File: src/rtl/strand_select_stage_rr.sv
// Issue stage for a multi-strand core.
// Picks one ready strand per cycle with a round-robin arbiter.
// Drives a registered issue packet (pc, instruction, lane, strand id) to decode.
// Handles suspend/resume, flush with lane rollback, multi-lane vector issue and downstream stall.
module strand_select_stage_rr #(
  parameter int NUM_STRANDS     = 4,
  parameter int STRAND_ID_WIDTH = 2,
  parameter int NUM_LANES       = 16,
  parameter int LANE_WIDTH      = 4
) (
  input  logic                               clk,
  input  logic                               reset,
  input  logic [NUM_STRANDS-1:0]             strand_enable_i,
  input  logic [NUM_STRANDS*32-1:0]          instruction_i,
  input  logic [NUM_STRANDS*32-1:0]          pc_i,
  input  logic [NUM_STRANDS-1:0]             instruction_valid_i,
  input  logic [NUM_STRANDS-1:0]             multi_cycle_i,
  input  logic [NUM_STRANDS-1:0]             flush_i,
  input  logic [NUM_STRANDS*LANE_WIDTH-1:0]  rollback_reg_lane_i,
  input  logic [NUM_STRANDS-1:0]             suspend_strand_i,
  input  logic [NUM_STRANDS-1:0]             resume_strand_i,
  input  logic                               stall_i,
  output logic [NUM_STRANDS-1:0]             next_instruction_o,
  output logic                               issue_valid_o,
  output logic [31:0]                        pc_o,
  output logic [31:0]                        instruction_o,
  output logic [LANE_WIDTH-1:0]              reg_lane_select_o,
  output logic [STRAND_ID_WIDTH-1:0]         strand_id_o
);

  typedef enum logic {
    RUNNING   = 1'b0,
    SUSPENDED = 1'b1
  } strand_state_t;

  localparam logic [LANE_WIDTH-1:0]      LAST_LANE = LANE_WIDTH'(NUM_LANES - 1);
  localparam logic [STRAND_ID_WIDTH-1:0] LAST_ID   = STRAND_ID_WIDTH'(NUM_STRANDS - 1);

  logic [NUM_STRANDS-1:0]     req;
  logic [NUM_STRANDS-1:0]     grant;
  logic                       grant_any;
  logic [STRAND_ID_WIDTH-1:0] grant_id;
  logic [STRAND_ID_WIDTH-1:0] rr_ptr_reg;

  logic [31:0]           pc_arr    [NUM_STRANDS];
  logic [31:0]           instr_arr [NUM_STRANDS];
  logic [LANE_WIDTH-1:0] lane_sel  [NUM_STRANDS];

  // Per-strand run state, request qualification and lane counter.
  genvar gi;
  generate
    for (gi = 0; gi < NUM_STRANDS; gi++) begin : g_strand
      strand_state_t         state_reg, state_next;
      logic [LANE_WIDTH-1:0] lane_cnt_reg, lane_cnt_next;
      logic [LANE_WIDTH-1:0] rollback_lane;
      logic [LANE_WIDTH-1:0] issue_lane;
      logic                  consumed;

      assign pc_arr[gi]    = pc_i[gi*32 +: 32];
      assign instr_arr[gi] = instruction_i[gi*32 +: 32];
      assign rollback_lane = rollback_reg_lane_i[gi*LANE_WIDTH +: LANE_WIDTH];

      // Strand run state register.
      always_ff @(posedge clk) begin
        if (reset) state_reg <= RUNNING;
        else       state_reg <= state_next;
      end

      // Suspend takes priority over a simultaneous resume.
      always_comb begin
        state_next = state_reg;
        if (suspend_strand_i[gi])     state_next = SUSPENDED;
        else if (resume_strand_i[gi]) state_next = RUNNING;
      end

      // A strand asks for issue only when fully eligible and downstream can accept.
      assign req[gi] = strand_enable_i[gi] & instruction_valid_i[gi] &
                       (state_reg == RUNNING) & ~flush_i[gi] &
                       ~suspend_strand_i[gi] & ~stall_i & ~reset;

      // Lane selection, consumption and counter update for this strand.
      always_comb begin
        lane_cnt_next = lane_cnt_reg;
        issue_lane    = '0;
        consumed      = 1'b0;
        if (grant[gi]) begin
          if (multi_cycle_i[gi]) begin
            issue_lane = lane_cnt_reg;
            if (lane_cnt_reg == '0) begin
              consumed      = 1'b1;
              lane_cnt_next = LAST_LANE;
            end else begin
              lane_cnt_next = lane_cnt_reg - 1'b1;
            end
          end else begin
            consumed = 1'b1;
          end
        end else if (flush_i[gi] && !stall_i) begin
          // Rollback to lane 0 only makes sense for an instruction already mid-issue.
          if (rollback_lane == '0 && lane_cnt_reg == LAST_LANE) lane_cnt_next = LAST_LANE;
          else                                                  lane_cnt_next = rollback_lane;
        end
      end

      // Lane counter register; reset restarts any partial vector issue.
      always_ff @(posedge clk) begin
        if (reset) lane_cnt_reg <= LAST_LANE;
        else       lane_cnt_reg <= lane_cnt_next;
      end

      assign lane_sel[gi]           = issue_lane;
      assign next_instruction_o[gi] = consumed;
    end
  endgenerate

  // Round-robin search starting just after the last granted strand.
  always_comb begin
    int unsigned                cand_int;
    logic [STRAND_ID_WIDTH-1:0] cand;
    cand_int  = 0;
    cand      = '0;
    grant_any = 1'b0;
    grant_id  = '0;
    grant     = '0;
    for (int i = 1; i <= NUM_STRANDS; i++) begin
      cand_int = (int'(rr_ptr_reg) + i) % NUM_STRANDS;
      cand     = STRAND_ID_WIDTH'(cand_int);
      if (!grant_any && req[cand]) begin
        grant_any = 1'b1;
        grant_id  = cand;
      end
    end
    if (grant_any) grant[grant_id] = 1'b1;
  end

  // Round-robin pointer follows the most recent grant.
  always_ff @(posedge clk) begin
    if (reset)          rr_ptr_reg <= LAST_ID;
    else if (grant_any) rr_ptr_reg <= grant_id;
  end

  // Registered issue packet; holds under stall, NOP when nothing is granted.
  always_ff @(posedge clk) begin
    if (reset) begin
      issue_valid_o     <= 1'b0;
      pc_o              <= '0;
      instruction_o     <= '0;
      reg_lane_select_o <= '0;
      strand_id_o       <= '0;
    end else if (!stall_i) begin
      if (grant_any) begin
        issue_valid_o     <= 1'b1;
        pc_o              <= pc_arr[grant_id];
        instruction_o     <= instr_arr[grant_id];
        reg_lane_select_o <= lane_sel[grant_id];
        strand_id_o       <= grant_id;
      end else begin
        issue_valid_o     <= 1'b0;
        pc_o              <= '0;
        instruction_o     <= '0;
        reg_lane_select_o <= '0;
        strand_id_o       <= '0;
      end
    end
  end

endmodule

File: config.mk
export PLATFORM = ihp-sg13g2
export DESIGN_NAME = strand_select_stage_rr
export DESIGN_NICKNAME = d
export VERILOG_FILES = /design/src/rtl/strand_select_stage_rr.sv
export SDC_FILE = /design/constraint.sdc
export NUM_CORES = 1
export LEC_CHECK = 0
export ABC_AREA = 1
export BUFFER_PORTS_ARGS = -buffer_cell sg13g2_buf_4
export CORE_MARGIN = 22
export CORE_UTILIZATION = 35
export DETAILED_ROUTE_END_ITERATION = 8
export GPL_ROUTABILITY_DRIVEN = 1
export PLACE_DENSITY_LB_ADDON = 0.08
export SYNTH_ARGS = -nofsm -noshare
export SYNTH_HDL_FRONTEND = slang
export SYNTH_SLANG_ARGS = --single-unit
File: constraint.sdc
create_clock -name clk -period 2.8 [get_ports clk]
set_input_delay 0.28 -clock clk [delete_from_list [all_inputs] [get_ports clk]]
set_output_delay 0.28 -clock clk [all_outputs]
set_load 0.01 [all_outputs]
==> results of run 1 <==
-- per-stage QoR --
step                      hold slack [ns]  cells    util
after floorplan                    0.2908   1279       -
after global placement             0.2991   1679  0.5091
after detailed placement           0.2994   1679  0.5091
after global routing               0.1076   1699  0.5287
final                              0.1304   1699  0.5287
after CTS                          0.1040   1699  0.5287
-- final cells by class --
type / count / area (sq um) / area share
clock buffer: 17 / 749.3 / 0.03629
inverter: 32 / 199.6 / 0.009665
multi-input combinational: 970 / 8141 / 0.3943
sequential: 93 / 4556 / 0.2206
tie: 93 / 675.0 / 0.03269
clock inverter: 3 / 16.33 / 0.0007908
timing repair buffer: 491 / 6312 / 0.3057
-- power breakdown --
part / internal, mW / switching [mW]
clock: 0.858 / 0.421
combinational: 0.358 / 0.273
sequential: 1.83 / 0.0223
total: 3.04 / 0.716
-- cell families (layout without fill, tap and decap cells) --
logic type                count (synthesis)  in the layout  share of synthesized area
and+or+nand+nor                         917            917                     0.5506
buffers and inverters                   123            543                    0.08315
DFF                                      93             93                     0.3288
AOI/OAI and AO/OA                        49             49                    0.03273
xor gates and xnor gates                  4              4                   0.004190
other                                     1             93                  0.0005238
-- final timing paths --
path,to,slack (ns)
worst max-delay path,next_instruction_o[3],0.38
worst min register to register,strand_id_o[1],0.30
worst min-delay path,g_strand[1].state_reg,0.13
worst max register to register,instruction_o[24],0.54
-- critical path, delay by kind of cell (launching register included) --
family,cells,cell delay [ns]
buffers and inverters,5,0.70
AO/OA/AOI/OAI,1,0.08
flip-flops,1,0.24
AND/OR/NAND/NOR,6,0.82
-- synthesized netlist by cell type (9+ instances only) --
cell and n:
buf_1 45, buf_4 9, nand2b_1 10, nand3_1 235
buf_2 26, nor2b_1 194, inv_1 24, buf_8 11
nand2_1 336, nor3_1 12, dfrbpq_1 93, a21oi_1 28
o21ai_1 18, nor2b_2 10, nor2_1 94
-- routing by layer --
layer / share of wire / global-route usage
Metal3: 0.47 / 0.1641
Metal4: 0.014 / 0
Metal2: 0.52 / 0.2361
Metal5: 0 / 0
==> qor.csv, run 1 <==
metric;value;unit
htree_levels;4;
clockRootBuffer;buf_8;
min_period_over_period;0.8634;
post_dp_cell_area;19880;sq um
vdd_drop_max;4.995;mV
ys_warn_count;1;
fin_nets;1997;
worstSetupPathType;reg -> out;
first_pass_iters;4;
status;finished with violations;
drv_slew;0;
hold_path_class;in -> reg;
clkSlewWorstSetupHoldPaths;0.03;ns
ys_seq_area_frac;0.3288;
ys_ff_latch;93;
ctsHoldBuffers;0;
drt_iter0_drc;393;
post-route-min-period;2.418;ns
finalSetupViolations;0;
cts_buffers;17;
r2r_cells;19;
area_delta_synth_final;49.02;%
synth_area_leaders;dfrbpq_1 33%, nand2_1 18%, nand3_1 15%;
grt_max_degree;17;
syn_area;13860;sq um
hold_viol;0;
end_kind;primary output;
setup_slack;0.3824;ns
critPathArrivalTime;2.14;ns
vias_per_cell;5.119;
synth_top_area_frac;0.3288;
die_x;243.0;um
grt_use_total;0.09815;
die_area;59030;sq um
max_slew_margin;0.8612;
violations;fanout limit;
syn-instance-count;1187;
critical_path.max_fanout;8;
fin_skew;0.004290;ns
num_vias;8698;
post-cts-setup-buffers;0;
worstSetupStartpointType;flip-flop;
stdcell_area;20650;sq um
rows;52;
dieHeight;243.0;um
grt-ovfl-total;0;
core_area;39060;sq um
final_cell_mix;375 x buf_4, 336 x nand2_1, 235 x nand3_1;
p_leak;1276;nW
wl_metal3;20780;um
p_per_area;182.0;nW/um^2
numPortBuffers;373;
wl_per_cell;26.20;um
path_cells;buf_1 -> inv_1 -> nand3_1 -> nand2_1 -> nor2_1 -> nand4_1 -> nor2b_2 -> nor2_2 -> buf_1 -> inv_1 -> a21oi_1 -> buf_4;
n_antenna_cell;0;
yosysTopAreaCell;dfrbpq_1;
grt_pass1_wl;64960;um
routed-wl-metal4;642;um
avgSynthCellArea;11.67;sq um
antenna_left;0;
power;3.758;mW
cts_tree;done;
final_common_cell;buf_4;
cap_violations;0;
startpoint;rr_ptr_reg[0];
drt_wl_total;44520;um
tap_cells;0;
drc;0;
dp_hpwl;38870;um
drv_fanout;1;
fin_setup_tns;0;ns
worst_pin_slew;0.3480;ns
fmax;413.6;MHz
hp-start;resume_strand_i[1];
num_io_pins;374;
r2r_start;rr_ptr_reg[0];
preCtsSetupSlack;0.4627;ns
worstSkewPairLatency;0.30;ns
rsz0062_at_grt;false;
post_cts_resized;0;
cts.sinks;93;
drt-metal2-wl;23100;um
start_util;0.3547;
critPathRequiredTime;2.52;ns
drive_gt1_frac;0.2537;
antenna_found_initial;0;
synth_cell_types;29;
holdPathStages;2;
gp_congestion;0.6101;
synthFlopType;dfrbpq_1;
grt_pass1_vias;9149;
slowest_stage;dfrbpq_1;
slowest_delay;0.24;ns
ctsLongestPathBuffers;2;
nFillCells;2423;
Power figures use the tool's default switching activity.
==> inputs of run 2 (changes only) <==
- ABC_AREA: 1 -> not set
- CTS_CLUSTER_SIZE: not set -> 8
==> run 2 against run 1 <==
The run still ends with fanout limit unresolved. Sequential share of layout area is 2.7 points higher. Global-route usage hardly changed. Register-to-register slack better by 0.13 ns. Total power is 2.0% lower. Worst setup slack better by 0.29 ns. Die area is 13% lower. Synthesized cell count is 37% lower. Critical endpoint is now instruction_o[23]. Largest power group unchanged.
==> qor.csv, run 2 <==
metric;value;unit;change
dieHeight;227.0;um;-6.6%
swShare;0.1742;;-0.01635
drc;0;;unchanged
fin_nets;1531;;-23%
cts_buffers;17;;unchanged
rows;48;;-7.7%
num_vias;6758;;-22%
r2r_start;g_strand[2].state_reg;;
fmax;470.4;MHz;+14%
start_util;0.3533;;-0.001456
synth_top_area_frac;0.3887;;+0.05993
first_pass_iters;4;;unchanged
grt-ovfl-total;0;;unchanged
worst_pin_slew;0.5348;ns;+0.1868 ns
power;3.684;mW;-2.0%
fin_skew;0.01197;ns;+0.007679 ns
synthFlopType;dfrbpq_1;;
vias_per_cell;5.481;;+7.1%
nFillCells;1932;;-20%
final_util;0.5540;;+0.02531
hold_path_class;in -> reg;;
cts.sinks;93;;unchanged
synth_area_leaders;dfrbpq_1 39%, mux2_1 20%, nand2_1 9.0%;;
ys_seq_area_frac;0.3887;;+0.05993
clockPowerShare;0.348;;+0.007
core_area;33180;sq um;-15%
die_area;51540;sq um;-13%
ys_ff_latch;93;;unchanged
cap_violations;0;;unchanged
wl_per_cell;31.68;um;+21%
grt_pass1_wl;55290;um;-15%
multi_input_area;6356;sq um;-22%
critPathRequiredTime;2.99;ns;+0.47 ns
path_cells;nor3_1 -> nand4_1 -> nand3_1 -> and4_1 -> buf_1 -> buf_1 -> mux2_1 -> a22oi_1 -> nand2_1;;
end_kind;flip-flop;;
post_dp_cell_area;17620;sq um;-11%
internal_power;3.041;mW;about the same
min_period_over_period;0.7593;;-0.1041
n_antenna_cell;0;;unchanged
max_slew_margin;0.7867;;-0.07450
hp-start;suspend_strand_i[3];;
startpoint;g_strand[2].state_reg;;
rsz0062_at_grt;false;;
cts_tree;done;;
pwr-share-seq;0.509;;+0.017
ys_warn_count;1;;unchanged
combPwrFrac;0.143;;-0.025
htree_levels;4;;unchanged
syn_area;11720;sq um;-15%
grt_pass1_vias;7194;;-21%
hold_viol;0;;unchanged
critical_path.max_fanout;8;;unchanged
finalSetupViolations;0;;unchanged
status;finished with violations;;
slowest_stage;and4_1;;
critPathArrivalTime;2.32;ns;+0.18 ns
ctsHoldBuffers;0;;unchanged
drt_wl_total;39060;um;-12%
clkSlewWorstSetupHoldPaths;0.03;ns;about the same
num_io_pins;374;;unchanged
yosysTopAreaCell;dfrbpq_1;;
ctsLongestPathBuffers;2;;unchanged
drt_iter0_drc;270;;-31%
stdcell_area;18380;sq um;-11%
synth.most_common_cell;nand2_1;;
final_cell_mix;373 x buf_4, 146 x nand2_1, 129 x mux2_1;;
numPortBuffers;373;;unchanged
post-route-min-period;2.126;ns;-0.2916 ns
antenna_left;0;;unchanged
grt_max_degree;17;;unchanged
synth_cell_types;31;;+6.9%
antenna_found_initial;0;;unchanged
gp_congestion;0.6123;;+0.36%
drv_fanout;1;;unchanged
seq_area;4556;sq um;unchanged
die_x;227.0;um;-6.6%
post_cts_resized;0;;unchanged
p_leak;1068;nW;-16%
violations;fanout limit;;
fin_setup_tns;0;ns;unchanged
final_common_cell;buf_4;;
slowest_delay;0.36;ns;+0.12 ns
clockRootBuffer;buf_8;;
post-cts-setup-buffers;0;;unchanged
tap_cells;0;;unchanged
worstSkewPairLatency;0.31;ns;about the same
vdd_drop_max;4.019;mV;-20%
netlist_top_cells_count;146 x nand2_1, 129 x mux2_1, 93 x dfrbpq_1;;
hold_ws;0.1475;ns;+0.01704 ns
syn-instance-count;744;;-37%
area_delta_synth_final;56.80;%;
p_sw;0.6419;mW;-10%
dp_hpwl;34060;um;-12%
cp_common_cell;buf_1;;
worstSetupStartpointType;flip-flop;;
grt_use_total;0.09771;;-0.0004396
p_per_area;200.4;nW/um^2;+10%
drv_slew;0;;unchanged
avgSynthCellArea;15.76;sq um;+35%
worstSetupPathType;reg -> reg;;
drive_gt1_frac;0.3204;;+0.06668
-- run 2: cell families after synthesis --
group | synth area share
AOI/OAI and AO/OA | 0.1290
buffers and inverters | 0.06858
DFF | 0.3887
muxes | 0.1997
other | 0.0006192
and+or+nand+nor | 0.2133
-- run 2: through the flow --
| step | setup WS [ns] | std cells |
|---|---|---|
| 2_1_floorplan | 1.136 | 836 |
| 3_3_place_gp | 0.4756 | 1213 |
| 3_5_place_dp | 0.4569 | 1213 |
| 4_1_cts | 0.6687 | 1233 |
| 5_1_grt | 0.4919 | 1233 |
| 6_report | 0.6740 | 1233 |
-- run 2: power by group through the flow --
stage	clock network (mW)	logic [mW]	registers, mW
global placement	0	0.526	1.89
global route	1.36	0.568	1.88
CTS	1.31	0.528	1.88
floorplan	0	0.189	1.89
finish	1.28	0.526	1.88
detailed placement	0	0.526	1.89
-- run 2: worst paths after layout --
check                                        endpoint  slack [ns]  cells after the start
worst max-delay path                instruction_o[23]        0.67                      9
worst min-delay path            g_strand[3].state_reg        0.15                      3
worst max register to register      instruction_o[23]        0.67                      9
worst min register to register         strand_id_o[0]        0.31                      2
-- run 2: critical path, delay by kind of cell, from the launching register on --
family,cells,cell delay (ns)
multiplexers,1,0.21
AO/OA/AOI/OAI,1,0.08
AND/OR/NAND/NOR,5,1.03
flip-flops,1,0.19
buffers and inverters,2,0.51
-- run 2: routing by layer --
| metal | track usage | vias up | wire length [um] |
|---|---|---|---|
| Metal5 | 0 | - | 0 |
| Metal2 | 0.2298 | 3058 | 19730 |
| Metal1 | - | 3605 | - |
| Metal4 | 0 | 0 | 440 |
| Metal3 | 0.1675 | 95 | 18890 |
-- run 2: cell type report --
class,count,share of cell area
clock buffer,17,0.04077
clock inverter,3,0.0008884
tie,93,0.03672
sequential,93,0.2479
timing repair buffer,444,0.3236
multi-input combinational,568,0.3458
inverter,15,0.004442
==> inputs of run 3 (changes only) <==
- clock period: 2.8 -> 1.9 ns (I/O delays scaled with it)
==> run 3 against run 2 <==
The run still ends with fanout limit unresolved. Worst setup slack got worse by 0.55 ns. Final area rose by 1.7%. Non-clock buffer count rose by 26. First-iteration DRC count rose by 16%. Combinational power rose by 50%. Critical path type is now reg -> out. Largest power group unchanged.
==> qor.csv, run 3 (same netlist as run 2, synthesis figures left out) <==
metric;value;unit;change
core_area;33180;sq um;unchanged
preCtsSetupSlack;0.002174;ns;-0.4547 ns
grt_use_total;0.09525;;-0.002463
dieHeight;227.0;um;unchanged
fmax;561.8;MHz;
critPathArrivalTime;1.59;ns;-0.73 ns
cap_violations;0;;unchanged
max_slew_margin;0.8584;;+0.07166
end_kind;primary output;;
grt_pass1_wl;54200;um;-2.0%
grt-ovfl-total;0;;unchanged
final_common_cell;buf_4;;
p_leak;1055;nW;-1.3%
worstSetupStartpointType;flip-flop;;
worstSkewPairLatency;0.30;ns;about the same
hold_ws;0.05562;ns;-0.09184 ns
combPwrFrac;0.145;;+0.002
dp.cells;1233;;+1.6%
pwr-share-seq;0.509;;about the same
critical_path.max_fanout;5;;-3
antenna_left;0;;unchanged
clockRootBuffer;buf_8;;
stdcell_area;18700;sq um;+1.7%
start_util;0.3533;;unchanged
wl_metal3;18760;um;-0.67%
drt_wl_total;38240;um;-2.1%
first_pass_iters;4;;unchanged
ctsLongestPathBuffers;2;;unchanged
p_per_area;290.5;nW/um^2;+45%
routed-wl-metal4;768;um;+75%
die_x;227.0;um;unchanged
die_area;51540;sq um;unchanged
numPortBuffers;373;;unchanged
swShare;0.1730;;-0.001273
worstSetupPathType;reg -> out;;
hold_viol;0;;unchanged
min_period_over_period;0.9368;;
cts_tree;done;;
final_util;0.5635;;+0.009514
layoutNonFillerInstCount;1259;;+2.1%
area_delta_synth_final;59.50;%;
cts_buffers;17;;unchanged
clkSlewWorstSetupHoldPaths;0.03;ns;about the same
critPathRequiredTime;1.71;ns;-1.28 ns
tap_cells;0;;unchanged
drv_fanout;1;;unchanged
vdd_drop_max;17.10;mV;+330%
multi_input_area;6358;sq um;about the same
power;5.432;mW;+47%
fin_nets;1557;;+1.7%
drt-metal2-wl;18660;um;-5.4%
final_cell_mix;377 x buf_4, 146 x nand2_1, 129 x mux2_1;;
internal_power;4.491;mW;+48%
rows;48;;unchanged
n_antenna_cell;0;;unchanged
drv_slew;0;;unchanged
fin_setup_tns;0;ns;unchanged
drive_gt1_frac;0.3344;;+0.01404
status;finished with violations;;
gp_congestion;0.6118;;about the same
post-route-min-period;1.780;ns;
num_vias;6884;;+1.9%
worst_pin_slew;0.3551;ns;-0.1797 ns
seq_area;4556;sq um;unchanged
grt_max_degree;17;;unchanged
top_layer;Metal5;;
drc;0;;unchanged
cts.sinks;93;;unchanged
wl_per_cell;30.37;um;-4.1%
num_io_pins;374;;unchanged
hold_path_class;in -> reg;;
vias_per_cell;5.468;;-0.24%
antenna_found_initial;0;;unchanged
violations;fanout limit;;
clockPowerShare;0.346;;-0.002
nFillCells;1895;;-1.9%
finalSetupViolations;0;;unchanged
dp_hpwl;33510;um;-1.6%
htree_levels;4;;unchanged
p_sw;0.9395;mW;+46%
grt_pass1_vias;7317;;+1.7%
post_dp_cell_area;17880;sq um;+1.5%
fin_skew;0.002792;ns;-0.009177 ns
drt_iter0_drc;313;;+16%
setup_slack;0.1201;ns;-0.5539 ns
## run 3: changes by cell type in the layout (fill, tap and decap cells not counted), sizes merged
cell  previous run  this run
buf            461       487
## run 3: worst max-delay path, stage by stage, from the launching register on
cell      delay, ns
dfrbpq_1       0.19
nor3_1         0.19
and3_1         0.19
buf_1          0.13
o21ai_1        0.11
a22oi_1        0.18
buf_1          0.17
a21oi_1        0.06
buf_4          0.08
## run 3: per-layer routing
layer	vias up	GRT usage
Metal1	3668	-
Metal2	3120	0.2176
Metal3	94	0.1681
Metal4	2	0.0001716
Metal5	-	0
## run 3: final timing paths
| kind | start | end | slack, ns | depth (start not counted) |
|---|---|---|---|---|
| max | g_strand[2].state_reg | next_instruction_o[1] | 0.12 | 8 |
| min reg2reg | strand_id_o[0] | strand_id_o[0] | 0.31 | 2 |
| max reg2reg | g_strand[2].state_reg | instruction_o[5] | 0.15 | 9 |
| min | suspend_strand_i[3] | g_strand[3].state_reg | 0.06 | 3 |
## run 3: power groups by stage
stage	combinational (mW)	clock [mW]	sequential, mW
after global placement	0.787	0	2.78
after floorplan	0.279	0	2.78
final	0.789	1.88	2.76
after global routing	0.850	1.99	2.77
after CTS	0.790	1.92	2.76
after detailed placement	0.785	0	2.79
## run 3: what timing repair did
action | CTS | global route
hold buffers | 0 | 0
setup buffers | 0 | 6
gates resized for setup | 0 | 3
setup endpoints to repair | 0 | 62
## run 3: area by class of cell
type | instances | area share
Timing Repair Buffer | 470 | 0.3349
Multi-Input combinational cell | 568 | 0.3400
Sequential cell | 93 | 0.2437
Tie cell | 93 | 0.03610
Clock buffer | 17 | 0.04008
Inverter | 15 | 0.004367
Clock inverter | 3 | 0.0008734
